==> src/rtl/usb_rx_decoder.sv <==
// USB full-speed receive front end: line sync, bit recovery, NRZI decode,
// bit unstuffing, SYNC check, LSB-first byte assembly, EOP and error flags.
// Ports: clk/rst (async, active-high); rx_d_plus/rx_d_minus raw line inputs;
//        rx_data + data_valid byte output; rx_active packet window;
//        eop_strobe / rx_error single-cycle status strobes.
// Latency: data_valid and eop_strobe assert the cycle after the deciding sample.
// Backpressure: none; the line cannot be stalled, so every output is a strobe.
`timescale 1ns/1ps
module usb_rx_decoder #(
  parameter int CLKS_PER_BIT = 8,
  parameter int SAMPLE_POINT = 3
) (
  input  logic       clk,
  input  logic       rst,
  input  logic       rx_d_plus,
  input  logic       rx_d_minus,
  output logic [7:0] rx_data,
  output logic       data_valid,
  output logic       rx_active,
  output logic       eop_strobe,
  output logic       rx_error
);

  localparam int TW = (CLKS_PER_BIT > 1) ? $clog2(CLKS_PER_BIT) : 1;

  typedef enum logic [2:0] {IDLE, SYNC, RECV, EOPW, ERRW} state_t;

  state_t        state;
  logic          dp_s1, dp_s2, dm_s1, dm_s2;
  logic          dp_d;
  logic [TW-1:0] timer;
  logic          prev_bit;
  logic [7:0]    shift;
  logic [2:0]    bit_cnt;
  logic [2:0]    ones_cnt;
  logic          se0_seen;

  logic       line_j, line_k, line_se0, line_jk;
  logic       dp_edge, sample, nrzi_bit;
  logic [7:0] shift_next;

  always_comb begin
    line_j     = dp_s2 & ~dm_s2;
    line_k     = ~dp_s2 & dm_s2;
    line_se0   = ~dp_s2 & ~dm_s2;
    line_jk    = line_j | line_k;
    dp_edge    = dp_s2 ^ dp_d;
    sample     = (timer == TW'(SAMPLE_POINT));
    nrzi_bit   = (dp_s2 == prev_bit);
    shift_next = {nrzi_bit, shift[7:1]};
  end

  always_ff @(posedge clk or posedge rst) begin
    if (rst) begin
      dp_s1      <= 1'b1;
      dp_s2      <= 1'b1;
      dm_s1      <= 1'b0;
      dm_s2      <= 1'b0;
      dp_d       <= 1'b1;
      timer      <= '0;
      prev_bit   <= 1'b1;
      shift      <= '0;
      bit_cnt    <= '0;
      ones_cnt   <= '0;
      se0_seen   <= 1'b0;
      state      <= IDLE;
      rx_data    <= '0;
      data_valid <= 1'b0;
      rx_active  <= 1'b0;
      eop_strobe <= 1'b0;
      rx_error   <= 1'b0;
    end else begin
      data_valid <= 1'b0;
      eop_strobe <= 1'b0;
      rx_error   <= 1'b0;

      dp_s1 <= rx_d_plus;
      dp_s2 <= dp_s1;
      dm_s1 <= rx_d_minus;
      dm_s2 <= dm_s1;
      dp_d  <= dp_s2;

      // Resync on D+ transitions; SE0 entry/exit edges are not data edges
      // except the SE0->J rise, which is seen here as a J-state edge.
      if (dp_edge && !line_se0)
        timer <= '0;
      else if (timer == TW'(CLKS_PER_BIT - 1))
        timer <= '0;
      else
        timer <= timer + TW'(1);

      case (state)
        IDLE: begin
          // Idle line is J; pin the NRZI reference so the first SYNC K decodes as 0
          // even if a sample lands on the very edge cycle.
          prev_bit <= 1'b1;
          if (dp_edge && line_k) begin
            state   <= SYNC;
            shift   <= '0;
            bit_cnt <= '0;
          end
        end

        SYNC: begin
          if (sample) begin
            if (line_jk) begin
              prev_bit <= dp_s2;
              shift    <= shift_next;
              bit_cnt  <= bit_cnt + 3'd1;
              if (bit_cnt == 3'd7) begin
                if (shift_next == 8'h80) begin
                  state     <= RECV;
                  rx_active <= 1'b1;
                  ones_cnt  <= 3'd1;  // SYNC's trailing 1 counts toward stuffing
                end else begin
                  rx_error <= 1'b1;
                  se0_seen <= 1'b0;
                  state    <= ERRW;
                end
              end
            end else begin
              rx_error <= 1'b1;
              se0_seen <= line_se0;
              state    <= ERRW;
            end
          end
        end

        RECV: begin
          if (sample) begin
            if (line_jk) begin
              prev_bit <= dp_s2;
              if (ones_cnt == 3'd6) begin
                if (nrzi_bit) begin
                  rx_error  <= 1'b1;
                  rx_active <= 1'b0;
                  se0_seen  <= 1'b0;
                  state     <= ERRW;
                end else begin
                  ones_cnt <= '0;
                end
              end else begin
                shift    <= shift_next;
                bit_cnt  <= bit_cnt + 3'd1;
                ones_cnt <= nrzi_bit ? ones_cnt + 3'd1 : 3'd0;
                if (bit_cnt == 3'd7) begin
                  rx_data    <= shift_next;
                  data_valid <= 1'b1;
                end
              end
            end else if (line_se0 && bit_cnt == 3'd0) begin
              state <= EOPW;
            end else begin
              // SE0 mid-byte or SE1
              rx_error  <= 1'b1;
              rx_active <= 1'b0;
              se0_seen  <= line_se0;
              state     <= ERRW;
            end
          end
        end

        EOPW: begin
          if (sample) begin
            if (line_j) begin
              prev_bit   <= 1'b1;
              eop_strobe <= 1'b1;
              rx_active  <= 1'b0;
              state      <= IDLE;
            end else if (!line_se0) begin
              rx_error  <= 1'b1;
              rx_active <= 1'b0;
              se0_seen  <= 1'b0;
              state     <= ERRW;
            end
          end
        end

        ERRW: begin
          rx_active <= 1'b0;
          if (sample) begin
            if (line_jk)
              prev_bit <= dp_s2;
            if (line_se0)
              se0_seen <= 1'b1;
            else if (line_j && se0_seen)
              state <= IDLE;
            else
              se0_seen <= 1'b0;
          end
        end

        default: state <= IDLE;
      endcase
    end
  end

endmodule
==> config.mk <==
export PLATFORM = asap7
export DESIGN_NAME = usb_rx_decoder
export DESIGN_NICKNAME = d
export VERILOG_FILES = /design/src/rtl/usb_rx_decoder.sv
export SDC_FILE = /design/constraint.sdc
export NUM_CORES = 1
export LEC_CHECK = 0
export BUFFER_PORTS_ARGS = -buffer_cell BUFx4_ASAP7_75t_R
export CORE_MARGIN = 1
export CORE_UTILIZATION = 55
export CORNER = BC
export DETAILED_ROUTE_END_ITERATION = 12
export GPL_TIMING_DRIVEN = 0
export PLACE_DENSITY = 0.81
export RECOVER_POWER = 25
export REMOVE_ABC_BUFFERS = 1
export SKIP_CTS_REPAIR_TIMING = 1
export SLEW_MARGIN = 5
export SYNTH_ARGS = -nofsm -noshare
export SYNTH_HDL_FRONTEND = slang
export SYNTH_SLANG_ARGS = --single-unit
==> constraint.sdc <==
# times in ps, capacitances in fF
create_clock -name clk -period 671 [get_ports clk]
set_input_delay 100.65 -clock clk [delete_from_list [all_inputs] [get_ports clk]]
set_output_delay 100.65 -clock clk [all_outputs]
set_load 5 [all_outputs]
**Yosys cells after proc, flatten, opt, wreduce, memory -nomap -nowiden**

Cells that the tools add are included.

- Bits in registers: 39
- Input port bits: 4
- Output and inout port bits: 12
- Word-level logic and storage cells: 177

- Add/subtract/negate cells: 3
- Equal/unequal tests: 35
- Mux-type cells: 95
- Bitwise logic cells: 8
- Reduce and logical (&&, ||, !) cells: 19

Operator list:

| cell | number |
|---|---|
| 3-bit two-way mux | 33 |
| 1-bit two-way mux | 48 |
| 8-bit two-way mux | 6 |
| 2-bit != test (second input constant) | 15 |
| 3-bit != test (second input constant) | 8 |
| 8-bit case mux with 3 select lines | 1 |
| 11-bit AND reduction | 2 |
| 3-bit case mux with 5 select lines | 1 |
| 13-bit AND reduction | 1 |
| 3-bit equality test (second input constant) | 4 |
| 5-bit AND reduction | 2 |
| 3-bit by 1-bit adder with 3-bit output (second input constant) | 3 |
| 3-bit by 2-bit equality test with 1-bit output (second input constant) | 3 |
| 3-bit case mux with 3 select lines | 1 |
| 8-bit equality test (second input constant) | 1 |
| 1-bit case mux with 4 select lines | 2 |
| 8-bit AND reduction | 1 |
| 7-bit AND reduction | 1 |
| 3-bit logical NOT | 2 |
| 1-bit case mux with 3 select lines | 2 |
| 3-bit case mux with 2 select lines | 1 |
| 3-bit nonzero test | 2 |
| 1-bit logical AND | 4 |
| 2-bit by 1-bit != test with 1-bit output (second input constant) | 2 |
| other kinds (10) | 14 |

**Longest topological paths before layout**

Gate-level depths: netlist of the first run.

- Depth after elaboration: 7
- Mapped depth: 9

**Least setup slack after synthesis of the first run**

Ideal clock, no wire load.

- Path type: reg-to-reg
- From: register dp_s2
- To: register ones_cnt[1]
- Library setup time: 15.0 ps
- Data arrival time: 209.9 ps
- Required time: 656.0 ps
- Slack: 446.1 ps
- Stages on the path, launching flop included: 8
- Buffers on the path: 1
- Period minus slack after synthesis: 224.9 ps
- Path through: DFFASRHQNx1 -> BUFx6f -> XNOR2x1 -> AND5x2 -> NOR2x1 -> OR3x2 -> OR5x1 -> NAND2x1

- Word-level cells in the longest chain between the ends: 6

RTL lines:

| item | RTL line | text |
|---|---|---|
| start, declared | 29 | `logic dp_s1, dp_s2, dm_s1, dm_s2;` |
| start signal, assigned | 78 | `dp_s2 <= dp_s1;` |
| 1-bit equality test | 49 | `nrzi_bit = (dp_s2 == prev_bit);` |
| 3-bit two-way mux | 145 | `ones_cnt <= nrzi_bit ? ones_cnt + 3'd1 : 3'd0;` |
| 3-bit two-way mux | 133 | `if (ones_cnt == 3'd6) begin` |
| 3-bit two-way mux | 131 | `if (line_jk) begin` |
| 3-bit two-way mux | 130 | `if (sample) begin` |
| 3-bit case mux with 2 select lines | 92 | `case (state)` |
| end signal, assigned | 145 |  |
| end, declared | 35 | `logic [2:0] ones_cnt;` |

Several ways; a longest one is shown, not always the timed one. The select of a mux whose other input is x is not followed.
A chain may end at the register's enable or synchronous reset.

**Final worst setup path of the first run**

- From: register state[1]
- To: register ones_cnt[2]

- Word-level cells in the longest chain between the ends: 3

RTL lines:

| item | RTL line | text |
|---|---|---|
| start, declared | 28 | `state_t state;` |
| start signal, assigned | 66 | `state <= IDLE;` |
| start signal, assigned | 98 | `state <= SYNC;` |
| start signal, assigned | 112 | `state <= RECV;` |
| 3-bit by 2-bit equality test with 1-bit output / 3-bit by 1-bit equality test with 1-bit output (equally long branches) | 92 |  |
| 3-bit != test (no source line) (tied with other cells) | -- |  |
| 8-bit AND reduction (no source line) | -- |  |

Several ways; a longest one is shown, not always the timed one.

==> out/metrics.cfg, run 1 <==
[grt]
grt_overflow_total = 0
grt_usage_pct = 7.46
m2_usage_pct = 17.4
grt_max_degree = 39
gr-usage-m4_pct = 2.65
grt-busiest-layer = M2
grt_pass1_wl_um = 869
grtUsagem3_pct = 14.3
grt_pass1_vias = 1988

[layout]
fin_nets = 278
diodes = 0
area_growth_pct = 15.0
drive_gt1_share_pct = 24.4
final_cell_area_um2 = 36.6
final_util_pct = 66.3

[critical_path]
cp_slowest_cell = DFFASRHQNx1
r2r_setup_slack_ps = 397
worstRegToRegCells = 6
crit_chain = INVx2, OR3x1, OA33x2, OR3x2, OR5x1, OAI21x1
crit_fanout = 12
setup.worst_path.start_class = flip-flop
path_class = flip-flop to flip-flop
cp.required_ps = 698
crit_path_end_kind = flip-flop
max_stage_delay_ps = 74
critPathArrivalTime_ps = 301

[floorplan]
initial_core_util_pct = 57.7
core_um2 = 55.1
rows = 27
dieHeight_um = 9.60
die_area_um2 = 92.2
die_w_um = 9.60
io_pins = 16

[synthesis]
ys_seq_elements = 38
synth-simple-area-share_pct = 27.1
synthAdderAreaFrac_pct = 0
synthXorXnorAreaFrac_pct = 2.57
yosysTopAreaCell = DFFASRHQNx1
yosysUniqueCellTypes = 35
ys_top_cells_by_area = DFFASRHQNx1, NAND2x1, OA21x2
synth-seq-area-share_pct = 45.3
synth_compound_area_share_pct = 18.3
synth.cell_area_um2 = 31.8
ys_warn_count = 1
syn_inst = 224
syn_area_per_cell_um2 = 0.142
synth_top_area_share_pct = 45.3
synth_comb_area_leader = simple AND/OR/NAND/NOR gates

[drt]
wl_m2_um = 194
drt_iter0_drc = 19
drtPass1Iterations = 4
wire_per_inst_um = 1.59
ant_nets = 0
dr_total_vias = 2245
vias_per_cell = 6.82
m3_length_um = 256
totalWireLength_um = 522
drcViolationCount = 0
wl_m4_um = 56

[sta]
whs_ps = 31.8
rsz0062_at_grt = false
layout_setup_ws_ps = 397
hold_violations = 0
worstMarginPinSlew_ps = 237
finalCriticalPeriod_ps = 274
drv_slew = 0
setup_tns_ps = 0
worst_clock_skew_ps = 4.45
setup_viol = 0
max_freq_mhz = 3650
slew-limit-headroom_pct = 25.9
fin_crit_sh_pct = 40.8

[pwr]
comb_power_share_pct = 51.3
p_leak_nw = 18.3
p_clk_share_pct = 16.7
p_int_mw = 0.200
p_sw_mw = 0.159
max-vdd-ir-drop_v = 0.00215
sw_frac_of_total_pct = 44.4
p_seq_share_pct = 31.9
p_per_area_nw_per_um2 = 9830

[clock_tree]
clock_latency_ps = 40
cts_tree = done
cts_root_buffer = BUFx2
clkTransAtPathRegs_ps = 28
cts.sinks = 38
htreeDepth = 2
clk_path_buf_depth = 2
cts_made_buffers = 5

[worst_hold_path]
holdPathStages = 1
hold_class = flip-flop to flip-flop

[placement]
dp_slack_ps = 404
portBuffers = 15
dpl.hpwl_um = 372
gp_congestion = 0.539
placed_area_um2 = 35.7

[run_status]
status = complete, no violations

[flow_run]
maxCapViolCount = 0

[worst max-delay path: cells and delay by family (launching register included)]
kind                   cells  cell delay, ps
buffers and inverters      1              26
AOI/OAI and AO/OA          2              43
and+or+nand+nor            3             114
DFF                        1              74
[flip-flops by register name, indices dropped and copies added (netlist names), 3 cells and up]
name / count
bit_cnt: 3
state: 3
ones_cnt: 3
shift: 7
timer: 3
rx_data: 8
[power by group through the flow]
stage | Combinational, mW | Clock [mW] | Sequential [mW]
floorplan | 0.165 | 0 | 0.113
global placement | 0.181 | 0 | 0.116
detailed placement | 0.182 | 0 | 0.117
CTS | 0.183 | 0.0611 | 0.115
global route | 0.192 | 0.0630 | 0.117
finish | 0.184 | 0.0602 | 0.115
[cell usage in the layout, fill, tap and decap left out, drive strengths merged, types with 2 or more instances in the layout]
cell type / count
OA21: 17
OR2: 5
AO32: 3
INV: 28
OR4: 3
AOI21: 4
XOR2: 4
OR3: 14
BUF: 22
DFFASRHQN: 38
NOR3: 2
AND5: 6
AO21: 12
OAI21: 11
NOR2: 11
OA211: 2
AND4: 7
OR5: 3
AND2: 9
TIEHI: 38
AND3: 9
NAND2: 21
[cell type report]
| type | instances | area, um^2 |
|---|---|---|
| Fill cell | 312 | 18.5 |
| Multi-Input combinational cell | 149 | 15.3 |
| Sequential cell | 38 | 14.4 |
| Tie cell | 38 | 1.66 |
| Tap cell | 54 | 1.57 |
| Timing Repair Buffer | 15 | 1.53 |
| Inverter | 27 | 1.21 |
| Clock buffer | 7 | 0.831 |
| Clock inverter | 1 | 0.0729 |
[cells in the mapped netlist, drive strengths merged]
library cell,number
DFFASRHQN,38
INV,27
NAND2,21
OA21,17
OR3,14
AO21,12
NOR2,11
OAI21,11
AND2,9
AND3,9
BUF,9
AND4,7
AND5,6
OR2,5
AOI21,4
XOR2,4
AO32,3
OR4,3
OR5,3
NOR3,2
OA211,2
AO221,1
AO22,1
AO33,1
OA33,1
OAI22,1
TIEHI,1
XNOR2,1
[worst paths after layout]
path / startpoint / to
setup / recovery: state[1] / ones_cnt[2]
hold / removal: dm_s1 / dm_s2
setup reg to reg: state[1] / ones_cnt[2]
hold reg to reg: dm_s1 / dm_s2
max in group asynchronous: rst / dp_d
min in group asynchronous: rst / shift[6]
[routing by layer]
layer | vias to the layer above | share of wire (%)
M2 | 1251 | 37
M5 | 0 | 2.7
M6 | 0 | 0
M1 | 839 | -
M7 | - | 0
M3 | 140 | 49
M4 | 15 | 11
[through the flow]
step / cells / power [mW]
detailed placement: 321 / 0.299
CTS: 329 / 0.359
finish: 329 / 0.359
floorplan: 252 / 0.277
global placement: 321 / 0.297
global route: 329 / 0.371
[cells by family (layout without fill, tap and decap cells)]
| group | Yosys count | in the layout |
|---|---|---|
| compound gates | 54 | 54 |
| xor+xnor | 5 | 5 |
| buf+inv | 36 | 50 |
| flops | 38 | 38 |
| other cells | 1 | 38 |
| simple gates | 90 | 90 |
Power figures use the tool's default switching activity.
==> run 2, diff against run 1 <==
--- a/config.mk
+++ b/config.mk
@@ -5,13 +5,14 @@
 export SDC_FILE = /design/constraint.sdc
 export NUM_CORES = 1
 export LEC_CHECK = 0
+export ABC_AREA = 1
 export BUFFER_PORTS_ARGS = -buffer_cell BUFx4_ASAP7_75t_R
 export CORE_MARGIN = 1
 export CORE_UTILIZATION = 55
 export CORNER = BC
 export DETAILED_ROUTE_END_ITERATION = 12
 export GPL_TIMING_DRIVEN = 0
-export PLACE_DENSITY = 0.81
+export PLACE_DENSITY = 0.84
 export RECOVER_POWER = 25
 export REMOVE_ABC_BUFFERS = 1
 export SKIP_CTS_REPAIR_TIMING = 1
==> constraint.sdc (replaced) <==
# times in ps, capacitances in fF
create_clock -name clk -period 221 [get_ports clk]
set_input_delay 33.15 -clock clk [delete_from_list [all_inputs] [get_ports clk]]
set_output_delay 33.15 -clock clk [all_outputs]
set_load 5 [all_outputs]
==> run 2 against run 1 <==
  * Combinational power grew to 5.2 times the previous value
  * Fmax grew 27%
  * Largest cell class unchanged
  * Total power grew to 3.9 times the previous value
  * Largest power group unchanged
==> out/metrics.cfg, run 2 <==
[floorplan]
die_w_um = 10.3  ; +6.7%
initial_core_util_pct = 56.3  ; -1.4 points
core_um2 = 66.5  ; +21%
rows = 30  ; +11%
io_pins = 16  ; unchanged
dieHeight_um = 10.3  ; +6.7%
die_area_um2 = 105  ; +14%

[grt]
grt_usage_pct = 7.67  ; +0.21 points
grt_max_degree = 39  ; unchanged
grt_pass1_vias = 2224  ; +12%
grt_pass1_wl_mm = 1.00  ; +15%
grt_overflow_total = 0  ; unchanged

[sta]
setup_viol = 0  ; unchanged
drv_slew = 0  ; unchanged
worstMarginPinSlew_ps = 247  ; +9.60 ps
max_freq_mhz = 4630  ; +27%
worst_clock_skew_ps = 4.01  ; -0.435 ps
slew-limit-headroom_pct = 22.9  ; -3.0 points
hold_violations = 0  ; unchanged
finalCriticalPeriod_ps = 216  ; -58.3 ps
fin_crit_sh_pct = 97.6  ; +57 points

[pwr]
p_int_mw = 0.660  ; +230%
p_seq_share_pct = 19.9  ; -12 points
p_leak_nw = 23.6  ; +29%
total_power_mw = 1.39  ; +290%
max-vdd-ir-drop_v = 0.00795  ; +270%
p_clk_share_pct = 11.5  ; -5.2 points
p_sw_mw = 0.734  ; +360%
sw_frac_of_total_pct = 52.7  ; +8.3 points
p_per_area_nw_per_um2 = 31200  ; +220%
comb_power_share_pct = 68.5  ; +17 points

[drt]
drcViolationCount = 0  ; unchanged
drtPass1Iterations = 2  ; -2
wire_per_inst_um = 1.51  ; -4.9%
wl_m2_um = 239  ; +23%
ant_nets = 0  ; unchanged
dr_total_vias = 2563  ; +14%
totalWireLength_um = 637  ; +22%
wl_m4_um = 57  ; +1.8%
m3_length_um = 327  ; +28%
drt_iter0_drc = 27  ; +8
top_layer_used = M5
vias_per_cell = 6.07  ; -11%

[critical_path]
crit_path_end_kind = flip-flop
critPathCapture = shift[2]
path_class = flip-flop to flip-flop
setup.worst_path.start_class = flip-flop
rr_endpoint = shift[2]
worstRegToRegCells = 9  ; +3
r2r_setup_slack_ps = 5  ; -392 ps
crit_fanout = 10  ; -2
critPathLaunch = state[0]
cp.required_ps = 256  ; -442 ps
worstReg2RegStart = state[0]
critPathArrivalTime_ps = 251  ; -50 ps

[synthesis]
ys_seq_elements = 38  ; unchanged
synth_top_area_share_pct = 38.5  ; -6.8 points
synth.cell_area_um2 = 37.4  ; +18%
ys_top_cells_by_area = DFFASRHQNx1, OAI21x1, NAND2x1
ys.flop_type = DFFASRHQNx1
yosysTopAreaCell = DFFASRHQNx1
synth_most_common_cell = INVx1
syn_area_per_cell_um2 = 0.130  ; -8.4%
synth-seq-area-share_pct = 38.5  ; -6.8 points
yosysUniqueCellTypes = 28  ; -20%
ys_warn_count = 1  ; unchanged
syn_inst = 288  ; +29%
synth.top_cells.by_count = INVx1, DFFASRHQNx1, NAND2x1
synth-async-reset-ratio_pct = 100  ; unchanged

[clock_tree]
cts.sinks = 38  ; unchanged
htreeDepth = 2  ; unchanged
cts_root_buffer = BUFx2
cts_made_buffers = 5  ; unchanged
clkTransAtPathRegs_ps = 27  ; about the same
cts_tree = done
clk_path_buf_depth = 2  ; unchanged
clock_latency_ps = 40  ; about the same

[layout]
reg_top3 = rx_data (8), shift (7)
final_cell_mix = INVx1, DFFASRHQNx1, TIEHIx1
largest_register = rx_data
diodes = 0  ; unchanged
final_cells = 422  ; +28%
drive_gt1_share_pct = 24.0  ; -0.33 points
area_growth_pct = 19.4
final_common_cell = INVx1
fin_nets = 365  ; +31%
final_cell_area_um2 = 44.7  ; +22%
largest_reg_flops = 8  ; unchanged

[placement]
post-place-cells = 390  ; +21%
placed_area_um2 = 41.3  ; +16%
portBuffers = 15  ; unchanged
dpl.hpwl_um = 454  ; +22%
gp_congestion = 0.557  ; +3.2%

[flow_run]
maxCapViolCount = 0  ; unchanged

[run_status]
status = complete, no violations

[worst_hold_path]
hold_class = input pin to flip-flop

==> run 2: changes by cell type after synthesis, sizes merged, moves of 12 or more <==
| cell | before | now |
|---|---|---|
| INV | 27 | 52 |
| OAI21 | 11 | 37 |
| NOR2 | 11 | 35 |
| OR3 | 14 | 2 |
| OA21 | 17 | 5 |
| NAND2 | 21 | 42 |
==> run 2: routing by layer <==
metal	vias to the layer above	global-route usage, %
M5	0	1.99
M6	0	0
M7	-	0
M4	13	1.95
M3	145	15.5
M1	1014	-
M2	1391	18.0
==> run 2: layout make-up <==
type | count | area, um^2
Fill cell | 329 | 21.8
Multi-Input combinational cell | 188 | 20.1
Sequential cell | 38 | 14.4
Timing Repair Buffer | 38 | 3.57
Inverter | 52 | 2.41
Tap cell | 60 | 1.75
Tie cell | 38 | 1.66
Clock buffer | 7 | 0.671
Clock inverter | 1 | 0.102
==> run 2: logic make-up (layout without fill, tap and decap cells) <==
kind of cell              Yosys count  count (layout)  synth area share (%)
other                               1              38                 0.117
DFF                                38              38                  38.5
AOI/OAI and AO/OA                  72              72                  20.8
and+or+nand+nor                   109             110                  28.8
buffers and inverters              62              98                  9.23
xor gates and xnor gates            6               6                  2.57
==> run 2: critical path, cell delays in order (launching register included) <==
cell,delay [ps]
DFFASRHQNx1,42
BUFx3,20
BUFx3,20
NAND2x2,14
INVx1,9
NAND2x1,14
NOR2x1,18
OR3x2,45
OAI21x1,16
OAI21x1,11
==> run 2: power groups by stage <==
stage	registers, mW	clock network [mW]	logic, mW
detailed placement	0.321	0	0.786
CTS	0.315	0.163	0.788
finish	0.278	0.161	0.956
floorplan	0.315	0	0.711
global route	0.280	0.170	0.991
global placement	0.320	0	0.777
==> run 2: through the flow <==
step                setup TNS (ps)  hold WS, ps  setup WS, ps  utilization, %
floorplan                     -913         23.2         -67.7               -
detailed placement           -1597         31.2          -103            62.1
global placement             -1543         31.0          -101            62.1
global route                -0.504         3.48        -0.504            67.3
finish                           0         5.96          5.24            67.3
CTS                          -1724        -6.57          -108            63.3
==> run 2: how the worst min path moves through the flow <==
stage	from	to	slack, ps	cells after the start
floorplan	rx_d_minus	dm_s1	23	0
global placement	dm_s1	dm_s2	31	1
detailed placement	dm_s1	dm_s2	31	1
CTS	rx_d_plus	dp_s1	-7	1
global route	rx_d_minus	dm_s1	3	2
finish	rx_d_minus	dm_s1	6	2
